`config.mk`:
```
export PLATFORM = asap7
export DESIGN_NAME = blink_period_meter
export DESIGN_NICKNAME = d
export VERILOG_FILES = /design/src/rtl/blink_period_meter.sv
export SDC_FILE = /design/constraint.sdc
export NUM_CORES = 1
export LEC_CHECK = 0
export BUFFER_PORTS_ARGS = -buffer_cell BUFx2_ASAP7_75t_R
export CAP_MARGIN = 20
export CORE_MARGIN = 0.5
export CORE_UTILIZATION = 57
export CORNER = BC
export DETAILED_ROUTE_END_ITERATION = 8
export PLACE_DENSITY = 0.78
export SYNTH_ARGS = -nofsm -noshare
export SYNTH_HDL_FRONTEND = slang
export SYNTH_SLANG_ARGS = --single-unit
```
`constraint.sdc`:
```
# times in ps, capacitances in fF
create_clock -name sys_clk -period 520 [get_ports sys_clk]
set_input_delay 26 -clock sys_clk [delete_from_list [all_inputs] [get_ports sys_clk]]
set_output_delay 26 -clock sys_clk [all_outputs]
set_load 1 [all_outputs]
```
`src/rtl/blink_period_meter.sv`:
```
// Measures half-periods of an async square wave in sys_clk cycles, range-checks each, asserts lock after LOCK_N good ones.
// Latency: sig_in transition -> meas_valid 3-4 cycles (2-FF sync + edge register + result register).
// Backpressure: none, results are pulsed on meas_valid; optional PERIOD_TIMEOUT_EN adds STALL state and timeout.
module blink_period_meter #(
    parameter int unsigned     CW       = 26,
    parameter logic [CW-1:0]   EXP_HALF = 26'd25_000_000,
    parameter logic [CW-1:0]   TOL      = 26'd1_000,
    parameter logic [2:0]      LOCK_N   = 3'd4,
    parameter logic [CW-1:0]   MAX_CNT  = 26'd50_000_000
) (
    input  logic          sys_clk,
    input  logic          sys_rst_n,
    input  logic          sig_in,
    output logic [CW-1:0] half_period,
    output logic          meas_valid,
    output logic          in_range,
    output logic          lock,
    output logic          timeout
);

    typedef enum logic [1:0] {
        IDLE  = 2'd0,
        MEAS  = 2'd1
`ifdef PERIOD_TIMEOUT_EN
        ,
        STALL = 2'd2
`endif
    } state_t;

    state_t        state, state_nxt;
    logic          s1, s2, s3;
    logic          edge_det;
    logic [CW-1:0] cnt, cnt_nxt, cnt_inc;
    logic [CW-1:0] diff;
    logic          cnt_ok;
    logic [2:0]    good_cnt, good_nxt;
    logic [CW-1:0] hp_nxt;
    logic          inr_nxt, mv_nxt, lock_nxt;
    logic          to_q, to_nxt;

    assign edge_det = s2 ^ s3;
    assign cnt_inc  = (cnt == '1) ? cnt : cnt + CW'(1);
    assign diff     = (cnt >= EXP_HALF) ? cnt - EXP_HALF : EXP_HALF - cnt;
    assign cnt_ok   = (diff <= TOL);

    always_comb begin
        state_nxt = state;
        cnt_nxt   = cnt;
        hp_nxt    = half_period;
        inr_nxt   = in_range;
        mv_nxt    = 1'b0;
        good_nxt  = good_cnt;
        to_nxt    = to_q;
        case (state)
            IDLE: begin
                // First edge only arms the counter; there is no previous edge to measure from.
                if (edge_det) begin
                    state_nxt = MEAS;
                    cnt_nxt   = CW'(1);
                end
            end
            MEAS: begin
                if (edge_det) begin
                    hp_nxt   = cnt;
                    inr_nxt  = cnt_ok;
                    mv_nxt   = 1'b1;
                    cnt_nxt  = CW'(1);
                    if (!cnt_ok)
                        good_nxt = 3'd0;
                    else if (good_cnt != LOCK_N)
                        good_nxt = good_cnt + 3'd1;
                end
`ifdef PERIOD_TIMEOUT_EN
                else if (cnt == MAX_CNT) begin
                    state_nxt = STALL;
                    to_nxt    = 1'b1;
                    good_nxt  = 3'd0;
                end
`endif
                else begin
                    cnt_nxt = cnt_inc;
                end
            end
`ifdef PERIOD_TIMEOUT_EN
            STALL: begin
                if (edge_det) begin
                    state_nxt = MEAS;
                    cnt_nxt   = CW'(1);
                    to_nxt    = 1'b0;
                end
            end
`endif
            default: state_nxt = IDLE;
        endcase
        lock_nxt = (good_nxt == LOCK_N);
    end

    always_ff @(posedge sys_clk or negedge sys_rst_n) begin
        if (!sys_rst_n) begin
            s1          <= 1'b0;
            s2          <= 1'b0;
            s3          <= 1'b0;
            state       <= IDLE;
            cnt         <= '0;
            good_cnt    <= 3'd0;
            half_period <= '0;
            in_range    <= 1'b0;
            meas_valid  <= 1'b0;
            lock        <= 1'b0;
            to_q        <= 1'b0;
        end else begin
            s1          <= sig_in;
            s2          <= s1;
            s3          <= s2;
            state       <= state_nxt;
            cnt         <= cnt_nxt;
            good_cnt    <= good_nxt;
            half_period <= hp_nxt;
            in_range    <= inr_nxt;
            meas_valid  <= mv_nxt;
            lock        <= lock_nxt;
            to_q        <= to_nxt;
        end
    end

`ifdef PERIOD_TIMEOUT_EN
    assign timeout = to_q;
`else
    // Without the stall path to_q never leaves 0 and MAX_CNT has no consumer.
    logic unused_max_cnt;
    assign unused_max_cnt = ^MAX_CNT;
    assign timeout        = 1'b0;
`endif

endmodule

```
==> results.md, run 1 <==
* Routability congestion estimate at 0.602
* Share of cells above drive strength 1 at 29.5%
* Worst hold slack at 13.5 ps
* Slew Limit Fails at 0
* Final ANT Viol Nets at 0
* Seq cells post-synth at 62
* Initial Util at 57.6%
* Wire length per cell at 1.75 µm
* Critical path capture point type: flip-flop
* Setup_tns at 0 ps
* DP HPWL at 736 µm
* DRT Wirelength at 1.02 mm
* Slew @ Worst Pin at 203 ps
* Syn. warnings at 1
* Clock Latency Late Sink at 45 ps
* Switching share of power at 33.6%
* Final-report hold violation count at 0
* Area growth, synth to finish at 10.8%
* CTS max path bufs at 2
* Port Buffers at 31
* Min Tclk post-route at 418 ps
* First-pass GRT wire length at 1.69 mm
* Nets@finish at 507
* Clk sinks at 62
* Pwr Density at 5230 nW/µm²
* Hold path depth at 4
* Status: finished, final reports clean
* Critical Path Fanout Max at 15
* CTS tree: done
* CP startpoint kind: flip-flop
* Post-Syn Instances at 427
* H-tree depth at 3
* Comb power frac at 23.1%
* Mapped Area at 57.5 µm²
* Req. time, crit path at 554 ps
* Worst Path Arrival at 452 ps
* Largest net degree at the start of global routing at 63
* Number of primary I/O pins at 33
* Total core area at 99.8 µm²
* Site row count at 37
* Num CTS Buffers at 9
* Flop pwr share at 44.4%
* Static leakage at 33.0 nW
* Part of the cycle the worst path needs at 80.4%
* Diode count at 0
* Count of final setup violators at 0
* VDD IR max at 2320 µV
* Clk_skew at 3.75 ps
* Hold crit path type: input pin to flip-flop
* RSZ-0062 raised after global routing: no
* Via density at 6.94
* Via count at 4040
* Max-Slew Margin vs Limit at 36.5%
* Fmax at 2.39 GHz
* Syn avg cell area at 0.135 µm²
* First-pass DRT Iterations at 4
* Most frequent cells in the layout: DFFASRHQNx1, TIEHIx1, INVx1
* Total global-route track usage at 10.6%
* Yosys cell types at 43
* Max cap viols at 0
* FFs w/ async S/R, synth at 100%
* Int Pwr at 0.221 mW
* Total congestion overflow at 0
* Die ar. at 122 µm²
* R2R cell count at 10
* Worst-path clk slew at 23 ps
* NetSw at 0.112 mW
* Setup WS pre-CTS at 108 ps
* Top FF cell, synth: DFFASRHQNx1
* Clock Root Buffer: BUFx2
* Worst Slack Setup Final at 102 ps
* Drt drc at 0
* CP Class: flip-flop to flip-flop
* Seq/Total Area, Yosys at 40.9%
* DRT iter0 DRCs at 108
* Clock share of power at 32.6%
* Die X-Extent at 11.0 µm
* Power, Total at 0.333 mW
* Chip height at 11.0 µm
* Vias in the first global route at 3565
[registers in the layout, indices dropped and copies added, names as in the netlist]
name	flops
cnt	26
half_period	26
good_cnt	3
in_range	1
lock	1
meas_valid	1
s1	1
s2	1
s3	1
state	1
[layout make-up]
cell class	instances	area [µm²]
Tap cell	74	2.16
Inverter	61	2.67
Sequential cell	62	23.5
Multi-Input combinational cell	271	28.5
Tie cell	63	2.76
Clock inverter	3	0.233
Timing Repair Buffer	36	2.83
Fill cell	537	36.1
Clock buffer	12	1.04
[cell usage after synthesis (all sizes together) (2+ instances only)]
cell type / instances / area share, %
DFFASRHQN: 62 / 41
INV: 61 / 4.6
OR3: 43 / 6.5
OA21: 40 / 7.1
BUF: 31 / 4.7
NAND2: 29 / 4.4
AND3: 22 / 3.3
AO21: 16 / 2.4
OAI21: 14 / 2.8
OR2: 14 / 2.3
XNOR2: 12 / 3.3
AND2: 11 / 1.7
OR4: 11 / 2.0
AOI21: 8 / 1.6
OA211: 8 / 1.6
OR5: 8 / 1.7
AND4: 6 / 1.1
NOR2: 5 / 0.76
AND5: 3 / 0.61
AO221: 3 / 0.76
AO32: 3 / 0.61
NAND3: 3 / 1.1
XOR2: 3 / 0.84
AO211: 2 / 0.81
OAI22: 2 / 0.51
[layer usage]
metal	GRT usage [%]	wire (µm)
M6	0	0
M5	2.83	24
M3	21.2	518
M4	2.44	93
M7	0	0
M2	25.7	383
[what timing repair did]
| action | 4_1_cts | 5_1_grt |
|---|---|---|
| gates resized for setup | 0 | 0 |
| hold buffers | 3 | 0 |
| setup buffers | 0 | 0 |
| endpoints found under the hold margin | 1 | 0 |
[critical path, stage by stage (launching register included)]
cell and delay, ps:
DFFASRHQNx1 67, OR5x1 49, OR4x1 33, OR5x2 50, AND3x1 42, OA211x2 46, OA21x2 17, OA22x2 19
OR5x2 45, OR2x6 24, OAI22x1 10
[worst paths after layout]
path	startpoint	end	slack, ps
max in group asynchronous	sys_rst_n	state[0]$_DFFE_PN0P_	460
worst min-delay path	sig_in	s1$_DFF_PN0_	14
min in group asynchronous	sys_rst_n	half_period[10]$_DFFE_PN0P_	17
worst max register to register	cnt[20]$_DFFE_PN0P_	good_cnt[0]$_DFF_PN0_	102
worst max-delay path	cnt[20]$_DFFE_PN0P_	good_cnt[0]$_DFF_PN0_	102
worst min register to register	s1$_DFF_PN0_	s2$_DFF_PN0_	32
[power groups by stage]
| stage | combinational (mW) | sequential, mW | clock (mW) |
|---|---|---|---|
| floorplan | 0.0576 | 0.150 | 0 |
| detailed placement | 0.0764 | 0.152 | 0 |
| CTS | 0.0773 | 0.148 | 0.110 |
| global route | 0.0811 | 0.149 | 0.116 |
| finish | 0.0769 | 0.148 | 0.109 |
| global placement | 0.0753 | 0.152 | 0 |
[logic make-up after synthesis]
family          Yosys count  synth area share [%]
simple gates            155                  25.5
compound gates          101                  19.9
buf+inv                  92                  9.34
flops                    62                  40.9
xor+xnor                 15                  4.19
other cells               2                 0.152
[through the flow]
step	area, µm²	instances	util, %
global placement	61.9	563	62.1
floorplan	60.1	488	-
finish	63.7	582	63.8
CTS	63.7	582	63.8
global route	63.7	582	63.8
detailed placement	62.2	564	62.3
Power figures use the tool's default switching activity.
==> run 2, diff against run 1 <==
--- a/config.mk
+++ b/config.mk
@@ -5,13 +5,14 @@
 export SDC_FILE = /design/constraint.sdc
 export NUM_CORES = 1
 export LEC_CHECK = 0
+export ABC_AREA = 1
 export BUFFER_PORTS_ARGS = -buffer_cell BUFx2_ASAP7_75t_R
 export CAP_MARGIN = 20
 export CORE_MARGIN = 0.5
-export CORE_UTILIZATION = 57
+export CORE_UTILIZATION = 56
 export CORNER = BC
 export DETAILED_ROUTE_END_ITERATION = 8
-export PLACE_DENSITY = 0.78
+export PLACE_DENSITY = 0.79
 export SYNTH_ARGS = -nofsm -noshare
 export SYNTH_HDL_FRONTEND = slang
 export SYNTH_SLANG_ARGS = --single-unit
==> constraint.sdc (replaced) <==
# times in ps, capacitances in fF
create_clock -name sys_clk -period 360 [get_ports sys_clk]
set_input_delay 18 -clock sys_clk [delete_from_list [all_inputs] [get_ports sys_clk]]
set_output_delay 18 -clock sys_clk [all_outputs]
set_load 1 [all_outputs]
==> results.md, run 2 <==
* Status: finished, final reports clean
* CTS max path bufs at 2 (unchanged)
* Worst path cell trace: INVx3, NAND2x1, NOR2x1, AOI21x1, OAI21x1, BUFx6f, NOR2x1, OAI21x1, NAND2x1, NOR2x1, NAND2x1, NOR2x1, NAND3x1, AOI21x1, NOR3x2
* Int Pwr at 0.293 mW (+32%)
* Seq cells post-synth at 62 (unchanged)
* First-pass GRT wire length at 2.35 mm (+39%)
* Setup_tns at 0 ps (unchanged)
* Number of primary I/O pins at 33 (unchanged)
* Critical Path Fanout Max at 27 (+12)
* NetSw at 0.161 mW (+44%)
* Clock Root Buffer: BUFx4
* Pwr Density at 5390 nW/µm² (+3.0%)
* Total global-route track usage at 11.5% (+0.90 points)
* Post-Layout Cell Count at 822 (+41%)
* Power, Total at 0.454 mW (+36%)
* VDD IR max at 3150 µV (+36%)
* Top flop regs: cnt (26), half_period (26), good_cnt (3)
* CP startpoint kind: flip-flop
* Drt drc at 0 (unchanged)
* Seq/Total Area, Yosys at 30.9% (-10 points)
* Flop pwr share at 37.7% (-6.7 points)
* Fraction of the mapped netlist area in simple logic gates at 32.6% (+7.1 points)
* Total congestion overflow at 0 (unchanged)
* Min Tclk post-route at 337 ps (-80.8 ps)
* Final-report hold violation count at 0 (unchanged)
* # fillers at 740 (+38%)
* Top post-synthesis cells by area: DFFASRHQNx1, NOR2x1, NAND2x1, OAI21x1, AOI21x1
* Slew Limit Fails at 0 (unchanged)
* Hold path depth at 4 (unchanged)
* Syn avg cell area at 0.119 µm² (-12%)
* XOR/XNOR Fraction of Synth Area at 3.58% (-0.60 points)
* Static leakage at 46.1 nW (+39%)
* Placed Cells incl. Taps at 803 (+42%)
* DRT Wirelength at 1.43 mm (+40%)
* Routed wl M3 at 723 µm (+40%)
* Top FF cell, synth: DFFASRHQNx1
* M2 wire length at 541 µm (+41%)
* Worst Path Arrival at 370 ps (-82 ps)
* Placement Cell Area at 82.2 µm² (+32%)
* Slowest-stage cell, CP: DFFASRHQNx1
* Hold Path Origin: sig_in
* Adder-cell share of the synthesized area at 0% (unchanged)
* CP most frequent cell: NOR2x1
* Most common cell after layout, fill and taps aside: NOR2x1
* R2R cell count at 15 (+5)
* Clock share of power at 44.6% (+12 points)
* Cell taking the most area after synthesis: DFFASRHQNx1
* Site row count at 43 (+16%)
* Largest family of logic cells by synthesized area: simple AND/OR/NAND/NOR gates
* Slew @ Worst Pin at 204 ps (+0.626 ps)
* Req. time, crit path at 393 ps (-161 ps)
* Wire length per cell at 1.73 µm (-0.92%)
* Most frequent cells in the layout: NOR2x1, INVx1, NAND2x1
* Clk sinks at 62 (unchanged)
* Switching share of power at 35.5% (+1.8 points)
* Hold crit path type: input pin to flip-flop
* Via count at 5392 (+33%)
* Yosys cell types at 29 (-33%)
* Reg-to-reg startpoint: cnt[11]$_DFFE_PN0P_
* Clock Latency Late Sink at 47 ps (+2 ps)
* Syn. warnings at 1 (unchanged)
* Worst-path clk slew at 17 ps (-6 ps)
* Reg2reg setup slack at 23 ps (-79 ps)
* Critical path launch point: cnt[11]$_DFFE_PN0P_
* Most frequent cell after synthesis: NOR2x1
* Share of cells above drive strength 1 at 16.3% (-13 points)
* Crit path largest cell delay at 66 ps (about the same)
* Compound-gate portion of the synthesized area at 23.1% (+3.2 points)
* Post-synth top cells: NOR2x1, INVx1, NAND2x1
* Area growth, synth to finish at 10.7%
* Routability congestion estimate at 0.634 (+5.5%)
* Chip height at 12.7 µm (+15%)
* DRT iter0 DRCs at 100 (-7.4%)
* Nets@finish at 734 (+45%)
* Fmax at 2.97 GHz (+24%)
* H-tree depth at 3 (unchanged)
* Die ar. at 160 µm² (+31%)
* Count of final setup violators at 0 (unchanged)
* Initial Util at 56.4% (-1.1 points)
* Final ANT Viol Nets at 0 (unchanged)
* Comb power frac at 17.7% (-5.4 points)
* CTS tree: done
* Post-Syn Instances at 639 (+50%)
* Worst r2r dst: lock$_DFF_PN0_
* Mapped Area at 76.1 µm² (+32%)
* Die X-Extent at 12.7 µm (+15%)
* Total core area at 135 µm² (+35%)
* RSZ-0062 raised after global routing: no
* Vias in the first global route at 4900 (+37%)
* Post-synth top area share at 30.9% (-10 points)
* Setup Fix Bufs, Post-CTS at 0 (unchanged)
* Port Buffers at 31 (unchanged)
* Diode count at 0 (unchanged)
* FFs w/ async S/R, synth at 100% (unchanged)
* Part of the cycle the worst path needs at 93.7% (+13 points)
* Max-Slew Margin vs Limit at 36.3% (-0.20 points)
* Critical path capture point type: flip-flop
* CP Class: flip-flop to flip-flop
* First-pass DRT Iterations at 4 (unchanged)
* Num CTS Buffers at 9 (unchanged)
* Max cap viols at 0 (unchanged)
* Clk_skew at 3.03 ps (-0.716 ps)
* Routed length on M4 at 138 µm (+48%)
* Largest net degree at the start of global routing at 63 (unchanged)
* DP HPWL at 1.16 mm (+58%)
* WHS Endpoint: s1$_DFF_PN0_
* Final Cell Area at 84.2 µm² (+32%)
* Via density at 6.56 (-5.5%)
[run 2: changes by cell type after synthesis, sizes merged, moves of 30 or more]
cell and delta:
NOR2 +116, AO21 +30, AOI21 +36, OAI21 +35
NAND2 +59, OR3 -43, INV +44, OA21 -33
[run 2: critical path: cells and delay by family (launching register included)]
kind | cells | cell delay (ps)
and+or+nand+nor | 9 | 139
DFF | 1 | 66
AOI/OAI and AO/OA | 4 | 57
buffers and inverters | 2 | 45
[run 2: power groups by stage]
stage	combinational, mW	clock (mW)	sequential (mW)
2_1_floorplan	0.0655	0	0.175
3_3_place_gp	0.0793	0	0.175
3_5_place_dp	0.0798	0	0.176
4_1_cts	0.0806	0.204	0.171
5_1_grt	0.0853	0.214	0.172
6_report	0.0804	0.202	0.171
[run 2: cell type report]
| type | instances | area, µm² | area share (%) |
|---|---|---|---|
| tie | 63 | 2.76 | 3.27 |
| timing repair buffer | 48 | 3.88 | 4.61 |
| clock buffer | 12 | 1.40 | 1.66 |
| multi-input combinational | 442 | 45.1 | 53.6 |
| inverter | 105 | 4.69 | 5.58 |
| clock inverter | 4 | 0.335 | 0.398 |
| tap | 86 | 2.51 | 2.98 |
| sequential | 62 | 23.5 | 27.9 |
[run 2: worst max-delay path by stage]
stage / to / slack, ps / depth (start not counted)
2_1_floorplan: cnt[24]$_DFFE_PN0P_ / 53 / 14
3_3_place_gp: cnt[23]$_DFFE_PN0P_ / 37 / 14
3_5_place_dp: cnt[23]$_DFFE_PN0P_ / 32 / 14
4_1_cts: cnt[23]$_DFFE_PN0P_ / 28 / 14
5_1_grt: cnt[23]$_DFFE_PN0P_ / 14 / 14
6_report: lock$_DFF_PN0_ / 23 / 15
[run 2: through the flow]
stage                     setup WS, ps  util (%)  hold WS (ps)
after floorplan                   52.9         -          1.10
after global placement            37.3      61.0          19.2
final                             22.8      62.5          3.75
after CTS                         27.7      62.5          2.96
after detailed placement          31.7      61.0          19.3
after global routing              14.0      62.5         0.364
[run 2: repair_timing]
action / CTS / global route
resized for setup: 0 / 0
endpoints found under the hold margin: 1 / 0
hold buffers: 3 / 0
[run 2: logic make-up (layout without fill, tap and decap cells)]
kind of cell	count (synthesis)	in the layout
DFF	62	62
other	2	63
buffers and inverters	133	169
and+or+nand+nor	264	264
AOI/OAI and AO/OA	161	161
xor gates and xnor gates	17	17
[run 2: layer usage]
layer	GRT usage, %	vias up	part of all wire (%)
M7	0	-	0
M6	0	0	0
M5	2.46	0	1.6
M4	3.12	38	9.7
M3	23.3	293	51
M2	27.3	2937	38
M1	-	2124	-
==> run 3, diff against run 2 <==
--- a/config.mk
+++ b/config.mk
@@ -12,6 +12,7 @@
 export CORE_UTILIZATION = 56
 export CORNER = BC
 export DETAILED_ROUTE_END_ITERATION = 8
+export GPL_TIMING_DRIVEN = 0
 export PLACE_DENSITY = 0.79
 export SYNTH_ARGS = -nofsm -noshare
 export SYNTH_HDL_FRONTEND = slang
==> constraint.sdc (replaced) <==
# times in ps, capacitances in fF
create_clock -name sys_clk -period 360 [get_ports sys_clk]
set_input_delay 54 -clock sys_clk [delete_from_list [all_inputs] [get_ports sys_clk]]
set_output_delay 54 -clock sys_clk [all_outputs]
set_load 1 [all_outputs]
==> results.md, run 3 (synthesis results as in run 2) <==
* Status: finished, final reports clean
* Req. time, crit path at 394 ps (about the same)
* Largest net degree at the start of global routing at 63 (unchanged)
* Max-Slew Margin vs Limit at 37.0% (+0.69 points)
* Most common cell after layout, fill and taps aside: NOR2x1
* H-tree depth at 3 (unchanged)
* Switching share of power at 33.6% (-1.9 points)
* Comb power frac at 16.8% (-0.9 points)
* Via count at 5492 (+1.9%)
* Routability congestion estimate at 0.663 (+4.5%)
* First-pass GRT wire length at 2.45 mm (+4.1%)
* Total congestion overflow at 0 (unchanged)
* Site row count at 43 (unchanged)
* DRT Wirelength at 1.52 mm (+6.6%)
* Clock share of power at 48.3% (+3.7 points)
* Slew Limit Fails at 0 (unchanged)
* Post-layout util at 63.5% (+1.0 points)
* Slowest-stage cell, CP: DFFASRHQNx1
* Placed Cells incl. Taps at 817 (+1.7%)
* Min Tclk post-route at 342 ps (+5.17 ps)
* Critical path capture point type: flip-flop
* Setup Fix Bufs, Post-CTS at 0 (unchanged)
* Hold crit path type: input pin to flip-flop
* Flop pwr share at 34.9% (-2.8 points)
* Most frequent cells in the layout: NOR2x1, INVx1, NAND2x1
* Critical Path Fanout Max at 10 (-63%)
* Port Buffers at 31 (unchanged)
* Max cap viols at 0 (unchanged)
* Fmax at 2.92 GHz (-1.5%)
* Top flop regs: cnt (26), half_period (26), good_cnt (3)
* Total global-route track usage at 12.1% (+0.64 points)
* First-pass DRT Iterations at 4 (unchanged)
* CTS Hold Bufs at 0 (-3)
* CP startpoint kind: flip-flop
* Power, Total at 0.491 mW (+8.1%)
* PostCTS Resize Cnt at 0 (unchanged)
* Area growth, synth to finish at 12.5%
* Diode count at 0 (unchanged)
* Count of final setup violators at 0 (unchanged)
* Worst-path clk slew at 17 ps (about the same)
* Crit path max-delay family: simple AND/OR/NAND/NOR gates
* Routed wl M3 at 767 µm (+6.1%)
* Chip height at 12.7 µm (unchanged)
* Clk sinks at 62 (unchanged)
* Crit path largest cell delay at 63 ps (-3 ps)
* VDD IR max at 3700 µV (+18%)
* Int Pwr at 0.326 mW (+11%)
* M2 wire length at 551 µm (+1.8%)
* Total core area at 135 µm² (unchanged)
* DRT iter0 DRCs at 98 (-2.0%)
* Nets@finish at 745 (+1.5%)
* Wire length per cell at 1.82 µm (+5.2%)
* RSZ-0062 raised after global routing: no
* CTS tree: done
* Initial Util at 56.4% (unchanged)
* Pwr Density at 5740 nW/µm² (+6.4%)
* Clock Root Buffer: BUFx4
* Num CTS Buffers at 9 (unchanged)
* Setup_tns at 0 ps (unchanged)
* Part of the cycle the worst path needs at 95.1% (+1.4 points)
* Vias in the first global route at 5127 (+4.6%)
* Static leakage at 48.1 nW (+4.3%)
* Worst hold slack at 3.60 ps (-0.151 ps)
* NetSw at 0.165 mW (+2.4%)
* Final ANT Viol Nets at 0 (unchanged)
* Die X-Extent at 12.7 µm (unchanged)
* Worst path cell trace: NAND2x2, NOR3x1, OAI21x1, AOI21x1, BUFx3, NAND2x1, OAI21x1, INVx1, NOR2x1, INVx1, NOR2x1, NAND2x1, NAND2x1, NOR3x1, OAI21x1, NOR3x2
* Drt drc at 0 (unchanged)
* Clk_skew at 3.57 ps (+0.537 ps)
* CTS max path bufs at 2 (unchanged)
* Die ar. at 160 µm² (unchanged)
* Routed length on M4 at 158 µm (+14%)
* Critical path buffer and inverter count at 3 (+1)
* Final-report hold violation count at 0 (unchanged)
* Worst Path Arrival at 376 ps (+6 ps)
* Post-Layout Cell Count at 833 (+1.3%)
* Via density at 6.59 (+0.51%)
* CP Class: flip-flop to flip-flop
* Clock Latency Late Sink at 48 ps (about the same)
* Number of primary I/O pins at 33 (unchanged)
* Slew @ Worst Pin at 202 ps (-2.21 ps)
* # fillers at 724 (-2.2%)
* Share of cells above drive strength 1 at 17.5% (+1.2 points)
* DP HPWL at 1.21 mm (+4.4%)
-- run 3: cell types whose count changed in the layout (fill, tap and decap cells not counted), sizes merged --
cell,previous run,this run
BUF,60,72
INV,109,108
-- run 3: final cells by class --
| type | instances | area [µm²] | area share [%] |
|---|---|---|---|
| Buffer | 28 | 2.67 | 3.12 |
| Clock buffer | 13 | 1.79 | 2.10 |
| Clock inverter | 3 | 0.262 | 0.307 |
| Tie cell | 63 | 2.76 | 3.22 |
| Multi-Input combinational cell | 442 | 45.1 | 52.7 |
| Inverter | 105 | 4.69 | 5.49 |
| Sequential cell | 62 | 23.5 | 27.5 |
| Timing Repair Buffer | 31 | 2.26 | 2.64 |
| Tap cell | 86 | 2.51 | 2.93 |
-- run 3: power groups by stage --
stage	Clock (mW)	Sequential, mW	Combinational [mW]
2_1_floorplan	0	0.175	0.0655
6_report	0.237	0.171	0.0826
3_5_place_dp	0	0.176	0.0824
4_1_cts	0.239	0.171	0.0826
5_1_grt	0.248	0.172	0.0876
3_3_place_gp	0	0.175	0.0814
-- run 3: per-layer routing --
layer,vias to the layer above,track usage [%],part of all wire [%]
M7,-,0,0
M6,0,0,0
M5,0,3.72,2.8
M4,40,3.09,10
M3,303,24.6,50
M2,3003,27.8,36
M1,2146,-,-
-- run 3: stage by stage --
stage | worst slack, ps | area [µm²]
CTS | 21.9 | 85.6
global route | 1.61 | 85.6
finish | 17.6 | 85.6
global placement | 28.5 | 83.5
floorplan | 52.9 | 78.7
detailed placement | 26.4 | 83.5
-- run 3: worst paths after layout --
path,start,endpoint,slack (ps),cells past startpoint
min in group asynchronous,sys_rst_n,half_period[6]$_DFFE_PN0P_,45,1
worst min register to register,s1$_DFF_PN0_,s2$_DFF_PN0_,32,1
worst max register to register,cnt[8]$_DFFE_PN0P_,lock$_DFF_PN0_,18,16
worst min-delay path,sig_in,s1$_DFF_PN0_,4,1
max in group asynchronous,sys_rst_n,cnt[20]$_DFFE_PN0P_,275,1
worst max-delay path,cnt[8]$_DFFE_PN0P_,lock$_DFF_PN0_,18,16
